$ cat config.mk
export PLATFORM = ihp-sg13g2
export DESIGN_NAME = rf_host_ctrl
export DESIGN_NICKNAME = d
export VERILOG_FILES = /design/src/rtl/rf_host_ctrl.sv
export SDC_FILE = /design/constraint.sdc
export NUM_CORES = 1
export LEC_CHECK = 0
export BUFFER_PORTS_ARGS = -buffer_cell sg13g2_buf_2
export CAP_MARGIN = 20
export CORE_UTILIZATION = 23
export CTS_CLUSTER_SIZE = 5
export DETAILED_ROUTE_END_ITERATION = 8
export HOLD_SLACK_MARGIN = 0.1
export PLACE_DENSITY = 0.48
export RECOVER_POWER = 25
export SYNTH_ARGS = -nofsm -noshare
export SYNTH_HDL_FRONTEND = slang
export SYNTH_SLANG_ARGS = --single-unit
$ cat constraint.sdc
create_clock -name clk -period 1.23 [get_ports clk]
set_clock_uncertainty 0.05 [all_clocks]
set_input_delay 0.3075 -clock clk [delete_from_list [all_inputs] [get_ports clk]]
set_output_delay 0.3075 -clock clk [all_outputs]
set_load 0.02 [all_outputs]
$ cat src/rtl/rf_host_ctrl.sv
// rf_host_ctrl: decodes a nibble-wide command stream into register-file
// read/write strobes and returns captured read data over a response handshake.
module rf_host_ctrl #(
  parameter int NUMRF = 2,
  parameter int SIZE  = 8,
  parameter int NIB   = 4
) (
  input  logic             clk,
  input  logic             rst_n,
  input  logic             cmd_valid,
  output logic             cmd_ready,
  input  logic [NIB-1:0]   cmd_data,
  output logic             rsp_valid,
  input  logic             rsp_ready,
  output logic [SIZE-1:0]  rsp_data,
  output logic             err,
  output logic             busy,
  output logic             rf_wr,
  output logic             rf_rd,
  output logic [NUMRF-1:0] rf_reg_in,
  output logic [NUMRF-1:0] rf_reg_out,
  output logic [SIZE-1:0]  rf_data_in,
  input  logic [SIZE-1:0]  rf_data_out
);
  typedef enum logic [2:0] {IDLE, GET_LO, GET_HI, WRITE, READ, RESP} state_t;
  localparam logic [1:0] OP_WR = 2'b01, OP_RD = 2'b10, OP_RSV = 2'b11;
  state_t state_q, state_d;
  logic [NUMRF-1:0] reg_in_q, reg_in_d, reg_out_q, reg_out_d;
  logic [SIZE-1:0] data_in_q, data_in_d, rsp_data_q, rsp_data_d;
  logic err_q, err_d, ready_q, ready_d, rsp_valid_q, rsp_valid_d;
  logic busy_q, busy_d, wr_q, wr_d, rd_q, rd_d;
  logic fire;
  logic [1:0] op;
  assign fire = cmd_valid & ready_q;
  assign op = cmd_data[NIB-1:NIB-2];
  always_comb begin
    state_d = state_q;
    reg_in_d = reg_in_q;
    reg_out_d = reg_out_q;
    data_in_d = data_in_q;
    rsp_data_d = rsp_data_q;
    err_d = 1'b0;
    case (state_q)
      IDLE:
        if (fire) begin
          if (op == OP_WR) begin
            reg_in_d = cmd_data[NUMRF-1:0];
            state_d = GET_LO;
          end else if (op == OP_RD) begin
            reg_out_d = cmd_data[NUMRF-1:0];
            state_d = READ;
          end else if (op == OP_RSV) begin
            err_d = 1'b1;
          end
        end
      GET_LO:
        if (fire) begin
          data_in_d[NIB-1:0] = cmd_data;
          state_d = GET_HI;
        end
      GET_HI:
        if (fire) begin
          data_in_d[SIZE-1:NIB] = cmd_data;
          state_d = WRITE;
        end
      WRITE: state_d = IDLE;
      READ: begin
        rsp_data_d = rf_data_out;
        state_d = RESP;
      end
      RESP: state_d = rsp_ready ? IDLE : RESP;
      default: state_d = IDLE;
    endcase
    // Strobes/flags are registered as a function of the state being entered.
    ready_d = (state_d == IDLE) || (state_d == GET_LO) || (state_d == GET_HI);
    busy_d = state_d != IDLE;
    wr_d = state_d == WRITE;
    rd_d = state_d == READ;
    rsp_valid_d = state_d == RESP;
  end
  always_ff @(posedge clk or negedge rst_n) begin
    if (!rst_n) begin
      state_q <= IDLE;
      reg_in_q <= '0;
      reg_out_q <= '0;
      data_in_q <= '0;
      rsp_data_q <= '0;
      err_q <= 1'b0;
      ready_q <= 1'b1;
      busy_q <= 1'b0;
      wr_q <= 1'b0;
      rd_q <= 1'b0;
      rsp_valid_q <= 1'b0;
    end else begin
      state_q <= state_d;
      reg_in_q <= reg_in_d;
      reg_out_q <= reg_out_d;
      data_in_q <= data_in_d;
      rsp_data_q <= rsp_data_d;
      err_q <= err_d;
      ready_q <= ready_d;
      busy_q <= busy_d;
      wr_q <= wr_d;
      rd_q <= rd_d;
      rsp_valid_q <= rsp_valid_d;
    end
  end
  assign cmd_ready = ready_q;
  assign rsp_valid = rsp_valid_q;
  assign rsp_data = rsp_data_q;
  assign err = err_q;
  assign busy = busy_q;
  assign rf_wr = wr_q;
  assign rf_rd = rd_q;
  assign rf_reg_in = reg_in_q;
  assign rf_reg_out = reg_out_q;
  assign rf_data_in = data_in_q;
endmodule

-- After elaboration in Yosys (flattened, before gate mapping)
Index checks and enable logic that the tools add are counted.
W data, S select, Z words.
- bits in read-only memories: 0
- memories: 0
- bits in registers: 29
- word-level logic and storage cells: 47
- bits in latches: 0
- output and inout bits: 26
- input port bits: 16
- bits in writable memories: 0
- shifts and indexed selects: 0
- magnitude comparators: 0
- $add $sub $neg: 0
- multipliers: 0
- eq/ne operators: 12
- divide/modulo/power cells: 0
- bitwise gates (word level): 2
- reduce and logical (&&, ||, !) cells: 9
- muxes and demuxes: 12
- operators by type and width (kind ; number):
    $mux W3 ; 6
    $pmux W3 S5 ; 1
    $eq A3 B3 Y1 const B ; 4
    $eq A3 B2 Y1 const B ; 3
    $eq A3 B1 Y1 const B ; 2
    $logic_not A3 Y1 ; 2
    $mux W1 ; 5
    $eq A2 B2 Y1 const B ; 2
    $reduce_and A2 Y1 ; 2
    $reduce_and A4 Y1 ; 1
    $reduce_and A3 Y1 ; 1
    $reduce_bool A3 Y1 ; 1
    $eq A2 B1 Y1 const B ; 1
    $logic_or A1 B1 Y1 ; 2
    $and A1 B1 Y1 ; 1
    $not A1 Y1 ; 1

-- Logic depth before layout (Yosys ltp)
Gate-level depths: netlist of the first run.
- depth after elaboration: 8
- mapped depth: 4
- gate-level depth less buffers: 3

-- Least setup slack after synthesis of the first run
No wires, ideal clock.
- path type: in2reg
- start point: input cmd_valid
- end point: register reg_out_q[0], in the netlist rf_reg_out[0]
- path slack: 278 ps
- data arrival time: 784 ps
- path buffers: 0
- library setup time: 119 ps
- cell stages on the path: 3
- cells stage by stage: nor2b_2 > nand3_1 > mux2_1
- word-level cells in the longest chain between the ends: 2
- ends and longest elaborated chain (item ; RTL line ; RTL):
    from (decl) ; 10 ; input logic cmd_valid,
    $and A1 B1 Y1 ; 34 ; assign fire = cmd_valid & ready_q;
    $reduce_and A4 Y1 (no line) ; n/a ;
    to (signal assigned) ; 97 ; reg_out_q <= reg_out_d;
    to (decl) ; 28 ; logic [NUMRF-1:0] reg_in_q, reg_in_d, reg_out_q, reg_out_d;
Every way passes these cells.
A chain may end at the register's enable or synchronous reset.

-- Final worst setup path of the first run
- start point: register state_q[0]
- end point: register data_in_q[0], in the netlist rf_data_in[0]
- word-level cells in the longest chain between the ends: 2
- ends and longest elaborated chain (item ; RTL line ; RTL):
    from (decl) ; 27 ; state_t state_q, state_d;
    from (signal assigned) ; 95 ; state_q <= state_d;
    $eq A3 B1 Y1 ; 43 ; case (state_q)
    $reduce_and A2 Y1 (no line) ; n/a ;
    to (signal assigned) ; 98 ; data_in_q <= data_in_d;
    to (decl) ; 29 ; logic [SIZE-1:0] data_in_q, data_in_d, rsp_data_q, rsp_data_d;
Every way passes these cells.

==> flow_summary.json, run 1 <==
{
  "synth_cell_types": 22,
  "crit_family": "simple AND/OR/NAND/NOR gates",
  "cts_tree": "built",
  "wl_metal3_um": 2119,
  "layout-drive-gt1-share": 0.3706,
  "synth_area_um2": 2152,
  "critPathKind": "reg -> reg",
  "final_hold_viol_count": 0,
  "tightest_slew_ns": 0.2984,
  "syn_inst": 83,
  "finalSetupViolCount": 0,
  "power_frac_seq": 0.578,
  "finalCritPeriodShare": 0.8493,
  "ios": 42,
  "gp_congestion": 0.5086,
  "dr_wl_metal4_um": 18,
  "grt_overflow": 0,
  "antenna_found_initial": 0,
  "clock-sinks": 29,
  "drc": 0,
  "p_sw_frac": 0.2491,
  "io_buffers": 41,
  "crit_buf_inv": 0,
  "r2r_slack_ns": 0.19,
  "die-area_um2": 17350,
  "worst_slack_ns": 0.1853,
  "clkPwrFrac": 0.145,
  "whs_path_depth": 2,
  "drt-metal2-wl_um": 2033,
  "internal_power_mw": 2.585,
  "post-cts-setup-buffers": 0,
  "finalCriticalPeriod_ns": 1.045,
  "worst_hold_slack_ns": 0.2250,
  "r2r-end": "rf_data_in[0]$_DFFE_PN0P_",
  "die_w_um": 131.7,
  "drt_wl_total_um": 4171,
  "routed.top_layer": "Metal4",
  "numCtsBuffers": 9,
  "grt_pass1_wl_um": 6235,
  "worstPathCellList": "nand2b_1 -> nor4_2 -> mux2_1",
  "whs_endpoint": "err$_DFF_PN0_",
  "relSlewSlack": 0.8810,
  "clkTransAtPathRegs_ns": 0.04,
  "synth-seq-cells": 29,
  "antenna_left": 0,
  "grt_pass1_vias": 910,
  "cap_violations": 0,
  "startpoint_type": "flip-flop",
  "start_util": 0.2372,
  "num_rows": 25,
  "crit_arrival_ns": 1.10,
  "layout.nets": 158,
  "ir_drop_v": 0.006090,
  "dr.pass1.iters": 4,
  "grtUsageTotal": 0.03583,
  "tap-cell-count": 0,
  "drt_iter0_drc": 25,
  "viasPerCell": 5.643,
  "hp-start": "cmd_data[2]",
  "outcome": "completed",
  "dp_hpwl_um": 3315,
  "rsz0062_at_grt": "false",
  "end_kind": "flip-flop",
  "crit_fanout": 8,
  "die_y_um": 131.7,
  "antenna_cells": 0,
  "wl_per_cell_um": 29.17,
  "powerDensity_nw_per_um2": 1285,
  "grt_max_degree": 9,
  "final.setup.tns_ns": 0,
  "cts_max_path_buffers": 2,
  "htree_levels": 3,
  "clk_latency_ns": 0.22,
  "synth_nets": 99,
  "dpl_worst_slack_ns": 0.1138,
  "leakage_nw": 411.1,
  "slowest_stage": "dfrbpq_1",
  "postCtsHoldBufs": 0,
  "reg2regPathDepth": 3,
  "ys_seq_area_frac": 0.6602,
  "drv_fanout": 0,
  "power_switching_mw": 0.8578,
  "rr_startpoint": "state_q[0]$_DFF_PN0_",
  "required_ns": 1.28,
  "final_max_slew_viol_count": 0,
  "combPwrFrac": 0.277,
  "areaGrowthSynthToFinish_pct": 24.54,
  "cts.repair.resized": 0,
  "hold_class": "in -> reg",
  "vias": 807,
  "max_clock_freq_ghz": 0.9572,
  "ys_warn_count": 1,
  "syn_area_per_cell_um2": 25.93,
  "cpPeakStageDelay_ns": 0.28,
  "core-area_um2": 9072,
  "root_buffer": "buf_4"
}
==> worst max path at each step <==
stage	from	to	slack [ns]	cells past startpoint
2_1_floorplan	cmd_valid	rf_reg_out[0]$_DFFE_PN0P_	0.28	3
3_3_place_gp	cmd_valid	rf_data_in[3]$_DFFE_PN0P_	0.13	4
3_5_place_dp	cmd_data[3]	rf_reg_out[0]$_DFFE_PN0P_	0.11	4
4_1_cts	state_q[0]$_DFF_PN0_	rf_data_in[0]$_DFFE_PN0P_	0.17	3
5_1_grt	state_q[0]$_DFF_PN0_	rf_data_in[0]$_DFFE_PN0P_	0.09	3
6_report	state_q[0]$_DFF_PN0_	rf_data_in[0]$_DFFE_PN0P_	0.19	3
==> sequential cells by signal (all words and copies together) (netlist names) <==
register,cells
busy,1
cmd_ready,1
err,1
rf_data_in,8
rf_rd,1
rf_reg_in,2
rf_reg_out,2
rf_wr,1
rsp_data,8
rsp_valid,1
state_q,3
==> worst reg2reg max path, stage by stage, from the launching register on <==
cell and delay [ns]:
dfrbpq_1 0.28, nand2b_1 0.12, nor4_2 0.26, mux2_1 0.23
==> power groups by stage <==
stage          Sequential [mW]  Combinational [mW]  Clock [mW]
2_1_floorplan             2.19               0.399           0
3_3_place_gp              2.00               0.970           0
3_5_place_dp              2.00               0.975           0
4_1_cts                   2.00               0.977       0.513
5_1_grt                   2.03                1.03       0.552
6_report                  1.99               0.953       0.500
==> cell usage after synthesis <==
library cell | instances | area [um2]
a21oi_1 | 2 | 18.14
nor2b_2 | 1 | 12.70
nand2_1 | 2 | 14.52
o21ai_1 | 2 | 18.14
a21o_1 | 1 | 12.70
nand2b_1 | 3 | 27.22
nand3_1 | 3 | 27.22
dfrbpq_1 | 29 | 1421
nor2_2 | 1 | 10.89
nor3_2 | 1 | 16.33
buf_2 | 1 | 9.072
nor2b_1 | 3 | 27.22
inv_1 | 5 | 27.22
mux2_1 | 20 | 362.9
nor4_2 | 1 | 21.77
nand4_1 | 1 | 10.89
nand3b_1 | 1 | 12.70
buf_16 | 1 | 45.36
a221oi_1 | 1 | 14.52
nor2_1 | 2 | 14.52
or3_1 | 1 | 12.70
and4_1 | 1 | 14.52
==> layout by cell type (no fill, tap or decap) <==
master / netlist / layout
a21o_1: 1 / 1
a21oi_1: 2 / 2
a221oi_1: 1 / 1
and4_1: 1 / 1
buf_1: 0 / 10
buf_2: 1 / 40
buf_4: 0 / 9
dfrbpq_1: 29 / 29
inv_1: 5 / 8
mux2_1: 20 / 20
nand2_1: 2 / 2
nand2b_1: 3 / 3
nand3_1: 3 / 3
nand3b_1: 1 / 1
nand4_1: 1 / 1
nor2_1: 2 / 2
nor2_2: 1 / 1
nor2b_1: 3 / 3
nor2b_2: 1 / 1
nor3_2: 1 / 1
nor4_2: 1 / 1
o21ai_1: 2 / 2
or3_1: 1 / 1
==> cells by family after synthesis <==
| family | Yosys count | synth area share |
|---|---|---|
| AOI/OAI and AO/OA | 6 | 0.02951 |
| buffers and inverters | 7 | 0.03794 |
| DFF | 29 | 0.6602 |
| muxes | 20 | 0.1686 |
| and+or+nand+nor | 21 | 0.1037 |
==> cell type report <==
cell class,instances,area [um2]
flip-flops and latches,29,1421
inverters,5,27.22
multi-input cells,47,649.6
clock inverters,3,16.33
repair buffers,50,435.5
clock buffers,9,130.6
fillers,614,6392
==> per-layer routing <==
layer / up-vias / global-route usage
Metal5: - / 0
Metal4: 0 / 0
Metal3: 8 / 0.06484
Metal2: 368 / 0.07998
Metal1: 431 / -
==> stage by stage <==
step | cells | area, um2 | total power, mW | util
after global placement | 131 | 2535 | 2.967 | 0.2794
after global routing | 143 | 2680 | 3.612 | 0.2954
after detailed placement | 131 | 2535 | 2.979 | 0.2794
final | 143 | 2680 | 3.443 | 0.2954
after floorplan | 83 | 2152 | 2.587 | -
after CTS | 143 | 2682 | 3.487 | 0.2956
Power figures use the tool's default switching activity.
==> run 2, diff against run 1 <==
PLACE_DENSITY = 0.5   (was 0.48)
clock period = 0.9 ns   (was 1.23 ns; I/O delays follow)
==> flow_summary.json, run 2 (synthesis results as in run 1) <==
{
  "wl_per_cell_um": 27.24,
  "tap-cell-count": 0,
  "ios": 42,
  "cts_tree": "built",
  "finalCriticalPeriod_ns": 0.9088,
  "numCtsBuffers": 9,
  "rr_startpoint": "state_q[2]$_DFF_PN0_",
  "final_hold_viol_count": 0,
  "required_ns": 0.95,
  "clkPwrFrac": 0.154,
  "power_switching_mw": 1.252,
  "worstPathCellList": "nand2b_2 -> nor4_2 -> buf_2 -> mux2_1",
  "final_cell_mix": "buf_2, dfrbpq_1, buf_1",
  "cap_violations": 0,
  "tightest_slew_ns": 0.2328,
  "htree_levels": 3,
  "critPathKind": "reg -> reg",
  "clock-sinks": 29,
  "cp-endpoint": "rf_data_in[1]$_DFFE_PN0P_",
  "drv_fanout": 0,
  "max_clock_freq_ghz": 1.100,
  "end_kind": "flip-flop",
  "die-area_um2": 17350,
  "antenna_found_initial": 0,
  "cts_max_path_buffers": 2,
  "drt_wl_total_um": 4494,
  "drt_iter0_drc": 29,
  "antenna_cells": 0,
  "ir_drop_v": 0.009153,
  "relSlewSlack": 0.9072,
  "crit_fanout": 5,
  "vias": 880,
  "failed_checks": "setup timing",
  "fillers": 609,
  "dp_hpwl_um": 3487,
  "root_buffer": "buf_4",
  "grt_pass1_vias": 983,
  "crit_arrival_ns": 0.96,
  "io_buffers": 41,
  "finalSetupViolCount": 4,
  "cpPeakStageDelay_ns": 0.21,
  "crit_path_start": "state_q[2]$_DFF_PN0_",
  "layout.nets": 176,
  "worst_slack_ns": -0.008785,
  "start_util": 0.2372,
  "r2r-end": "rf_data_in[1]$_DFFE_PN0P_",
  "finalCritPeriodShare": 1.010,
  "r2r_slack_ns": -0.009,
  "dpl_worst_slack_ns": -0.05136,
  "grtUsageTotal": 0.03816,
  "gp_congestion": 0.5071,
  "die_y_um": 131.7,
  "startpoint_type": "flip-flop",
  "viasPerCell": 5.333,
  "leakage_nw": 398.8,
  "clkTransAtPathRegs_ns": 0.04,
  "core-area_um2": 9072,
  "internal_power_mw": 3.695,
  "hold_class": "in -> reg",
  "power_frac_seq": 0.553,
  "power_mw": 4.947,
  "layout-drive-gt1-share": 0.4061,
  "antenna_left": 0,
  "grt_max_degree": 9,
  "drc": 0,
  "grt_pass1_wl_um": 6890,
  "final_max_slew_viol_count": 0,
  "num_rows": 25,
  "combPwrFrac": 0.293,
  "reg2regPathDepth": 4,
  "rsz0062_at_grt": "true",
  "slowest_stage": "dfrbpq_2",
  "areaGrowthSynthToFinish_pct": 35.67,
  "outcome": "finished with violations",
  "die_w_um": 131.7,
  "dr.pass1.iters": 3,
  "layout_commonest_cell": "buf_2",
  "clk_latency_ns": 0.22,
  "grt_overflow": 0,
  "p_sw_frac": 0.2530,
  "powerDensity_nw_per_um2": 1695
}
-- run 2: routing by layer --
layer / vias up / share of wire / track usage / wire, um
Metal2: 401 / 0.54 / 0.09820 / 2409
Metal3: 6 / 0.46 / 0.05935 / 2066
Metal1: 473 / - / - / -
Metal4: 0 / 0.0040 / 0 / 18
Metal5: - / 0 / 0 / 0
-- run 2: layout make-up --
type	instances	area [um2]	share of cell area
clock inverter	3	16.33	0.005594
multi-input combinational	47	658.6	0.2256
clock buffer	13	159.7	0.05469
inverter	5	32.66	0.01119
sequential	29	1428	0.4891
timing repair buffer	68	624.2	0.2138
-- run 2: power groups by stage --
stage | combinational, mW | clock (mW) | sequential [mW]
2_1_floorplan | 0.547 | 0 | 2.99
3_3_place_gp | 1.43 | 0 | 2.74
3_5_place_dp | 1.45 | 0 | 2.74
4_1_cts | 1.46 | 0.779 | 2.74
5_1_grt | 1.58 | 0.839 | 2.79
6_report | 1.45 | 0.761 | 2.74
-- run 2: per-stage QoR --
stage	std cells	setup TNS [ns]	util	cell area, um2	hold WS [ns]
floorplan	83	-0.003867	-	2154	0.2481
global placement	148	-0.3382	0.2998	2720	0.2590
detailed placement	148	-0.5562	0.2998	2720	0.2596
CTS	164	-0.05417	0.3196	2899	0.1404
global route	165	-0.6827	0.3218	2919	0.1304
finish	165	-0.01404	0.3218	2919	0.1483
-- run 2: worst min path at each step --
stage                             from                       to  slack (ns)  depth (start not counted)
2_1_floorplan     state_q[2]$_DFF_PN0_     state_q[1]$_DFF_PN0_        0.25                          1
5_1_grt                 rf_data_out[1]  rsp_data[1]$_DFFE_PN0P_        0.13                          2
4_1_cts                 rf_data_out[1]  rsp_data[1]$_DFFE_PN0P_        0.14                          2
3_5_place_dp   rsp_data[1]$_DFFE_PN0P_  rsp_data[1]$_DFFE_PN0P_        0.26                          1
6_report                rf_data_out[1]  rsp_data[1]$_DFFE_PN0P_        0.15                          2
3_3_place_gp   rsp_data[5]$_DFFE_PN0P_  rsp_data[5]$_DFFE_PN0P_        0.26                          1
-- run 2: critical path: cells and delay by family (launching register included) --
kind	cells	cell delay [ns]
simple gates	2	0.22
flops	1	0.21
buf+inv	1	0.14
mux	1	0.17
-- run 2: repair_timing --
item	in CTS	in global routing
setup buffers	0	1
hold buffers	0	0
pin swaps	0	1
setup endpoints to repair	10	15
resized for setup	2	7
==> run 3, diff against run 2 <==
GPL_TIMING_DRIVEN = 0   (was not set)
SETUP_SLACK_MARGIN = 0.05   (was not set)
==> flow_summary.json, run 3 (synthesis results as in run 1) <==
{
  "drv_fanout": 0,
  "leakage_nw": 397.8,
  "worst_slack_ns": -0.003131,
  "postCtsHoldBufs": 0,
  "ios": 42,
  "slowest_stage": "dfrbpq_2",
  "cpPeakStageDelay_ns": 0.20,
  "cts_max_path_buffers": 2,
  "clkTransAtPathRegs_ns": 0.04,
  "layout-drive-gt1-share": 0.4424,
  "fillers": 602,
  "num_rows": 25,
  "root_buffer": "buf_4",
  "wl_per_cell_um": 27.44,
  "worst_hold_slack_ns": 0.1538,
  "viasPerCell": 5.248,
  "tap-cell-count": 0,
  "vias": 866,
  "tightest_slew_ns": 0.2386,
  "clock-sinks": 29,
  "layout_commonest_cell": "buf_2",
  "antenna_left": 0,
  "rsz0062_at_grt": "true",
  "hold_class": "in -> reg",
  "final_cell_mix": "buf_2, dfrbpq_1, mux2_1, buf_1, buf_4",
  "die_w_um": 131.7,
  "drt_iter0_drc": 32,
  "crit_arrival_ns": 0.95,
  "powerDensity_nw_per_um2": 1688,
  "finalSetupViolCount": 3,
  "crit_fanout": 7,
  "clkPwrFrac": 0.148,
  "power_frac_seq": 0.537,
  "combPwrFrac": 0.315,
  "dpl_worst_slack_ns": -0.2688,
  "drt_wl_total_um": 4528,
  "htree_levels": 3,
  "worstPathCellList": "buf_16 -> nor3_2 -> nand3_1 -> buf_4 -> mux2_1",
  "power_switching_mw": 1.260,
  "finalCriticalPeriod_ns": 0.9031,
  "cap_violations": 0,
  "grt_pass1_vias": 997,
  "relSlewSlack": 0.9049,
  "failed_checks": "setup timing",
  "crit_buf_inv": 2,
  "ir_drop_v": 0.005958,
  "grt_overflow": 0,
  "clk_latency_ns": 0.21,
  "antenna_cells": 0,
  "seq_area_um2": 1428,
  "internal_power_mw": 3.790,
  "grt_max_degree": 9,
  "final_max_slew_viol_count": 0,
  "outcome": "finished with violations",
  "finalCritPeriodShare": 1.003,
  "cts_tree": "built",
  "dp_hpwl_um": 3352,
  "max_clock_freq_ghz": 1.107,
  "start_util": 0.2372,
  "die-area_um2": 17350,
  "areaGrowthSynthToFinish_pct": 39.04,
  "required_ns": 0.95,
  "post_dp_cell_area_um2": 2573,
  "antenna_found_initial": 0,
  "gp_congestion": 0.4972,
  "numCtsBuffers": 9,
  "multi_input_area_um2": 655.0,
  "grt_pass1_wl_um": 6847,
  "crit_family": "simple AND/OR/NAND/NOR gates",
  "critPathKind": "reg -> reg",
  "io_buffers": 41,
  "die_y_um": 131.7,
  "fin_util": 0.3298,
  "end_kind": "flip-flop",
  "final_hold_viol_count": 0,
  "dr.pass1.iters": 3,
  "startpoint_type": "flip-flop",
  "grtUsageTotal": 0.03828,
  "stdcell_area_um2": 2992,
  "core-area_um2": 9072,
  "layout.nets": 176,
  "p_sw_frac": 0.2494,
  "drc": 0
}
[run 3: changes by cell type in the layout (fill, tap and decap cells not counted)]
cell,delta
inv_1,-1
buf_16,+1
nand2b_2,-1
inv_2,+1
buf_1,-5
a21o_1,-1
buf_8,+2
buf_2,+2
nand2b_1,+1
a21o_2,+1
[run 3: repair_timing]
| item | 4_1_cts | 5_1_grt |
|---|---|---|
| setup endpoints to repair | 36 | 28 |
| pin swaps | 8 | 3 |
| gates resized for setup | 13 | 7 |
| setup buffers | 22 | 2 |
| gates cloned | 0 | 0 |
[run 3: area by class of cell]
cell class / count / area share
buffer: 1 / 0.004851
clock inverter: 3 / 0.005458
inverter: 5 / 0.01152
timing repair buffer: 67 / 0.2286
multi-input combinational: 47 / 0.2189
clock buffer: 13 / 0.05337
sequential: 29 / 0.4773
[run 3: path summary, 6_finish.rpt]
kind | from | endpoint | slack (ns) | cells after the start
worst max register to register | state_q[1]$_DFF_PN0_ | rf_reg_in[1]$_DFFE_PN0P_ | -0.003 | 5
max in group asynchronous | rst_n | rf_reg_in[1]$_DFFE_PN0P_ | 0.06 | 4
worst min-delay path | rf_data_out[3] | rsp_data[3]$_DFFE_PN0P_ | 0.15 | 2
min in group asynchronous | rst_n | state_q[0]$_DFF_PN0_ | 0.25 | 2
worst max-delay path | state_q[1]$_DFF_PN0_ | rf_reg_in[1]$_DFFE_PN0P_ | -0.003 | 5
worst min register to register | rf_data_in[7]$_DFFE_PN0P_ | rf_data_in[7]$_DFFE_PN0P_ | 0.27 | 1
[run 3: routing by layer]
metal,GRT usage,up-vias,wire length (um)
Metal2,0.09440,372,2317
Metal1,-,478,-
Metal4,0.002720,0,124
Metal5,0,-,0
Metal3,0.06057,16,2086
[run 3: power groups by stage]
stage,Sequential [mW],Clock [mW],Combinational (mW)
2_1_floorplan,3.00,0,0.548
3_3_place_gp,2.73,0,1.37
3_5_place_dp,2.73,0,1.40
4_1_cts,2.72,0.774,1.56
5_1_grt,2.76,0.843,1.72
6_report,2.71,0.747,1.59
[run 3: stage by stage]
stage	std cells	setup TNS [ns]	power, mW
finish	165	-0.006245	5.050
floorplan	83	0	3.546
CTS	165	-0.09000	5.054
global route	165	-0.6601	5.318
detailed placement	130	-6.791	4.134
global placement	124	-1.746	4.097
[run 3: worst reg2reg max path, stage delays in order (launching register included)]
cell	delay, ns
dfrbpq_2	0.20
buf_16	0.08
nor3_2	0.11
nand3_1	0.10
buf_4	0.11
mux2_1	0.13
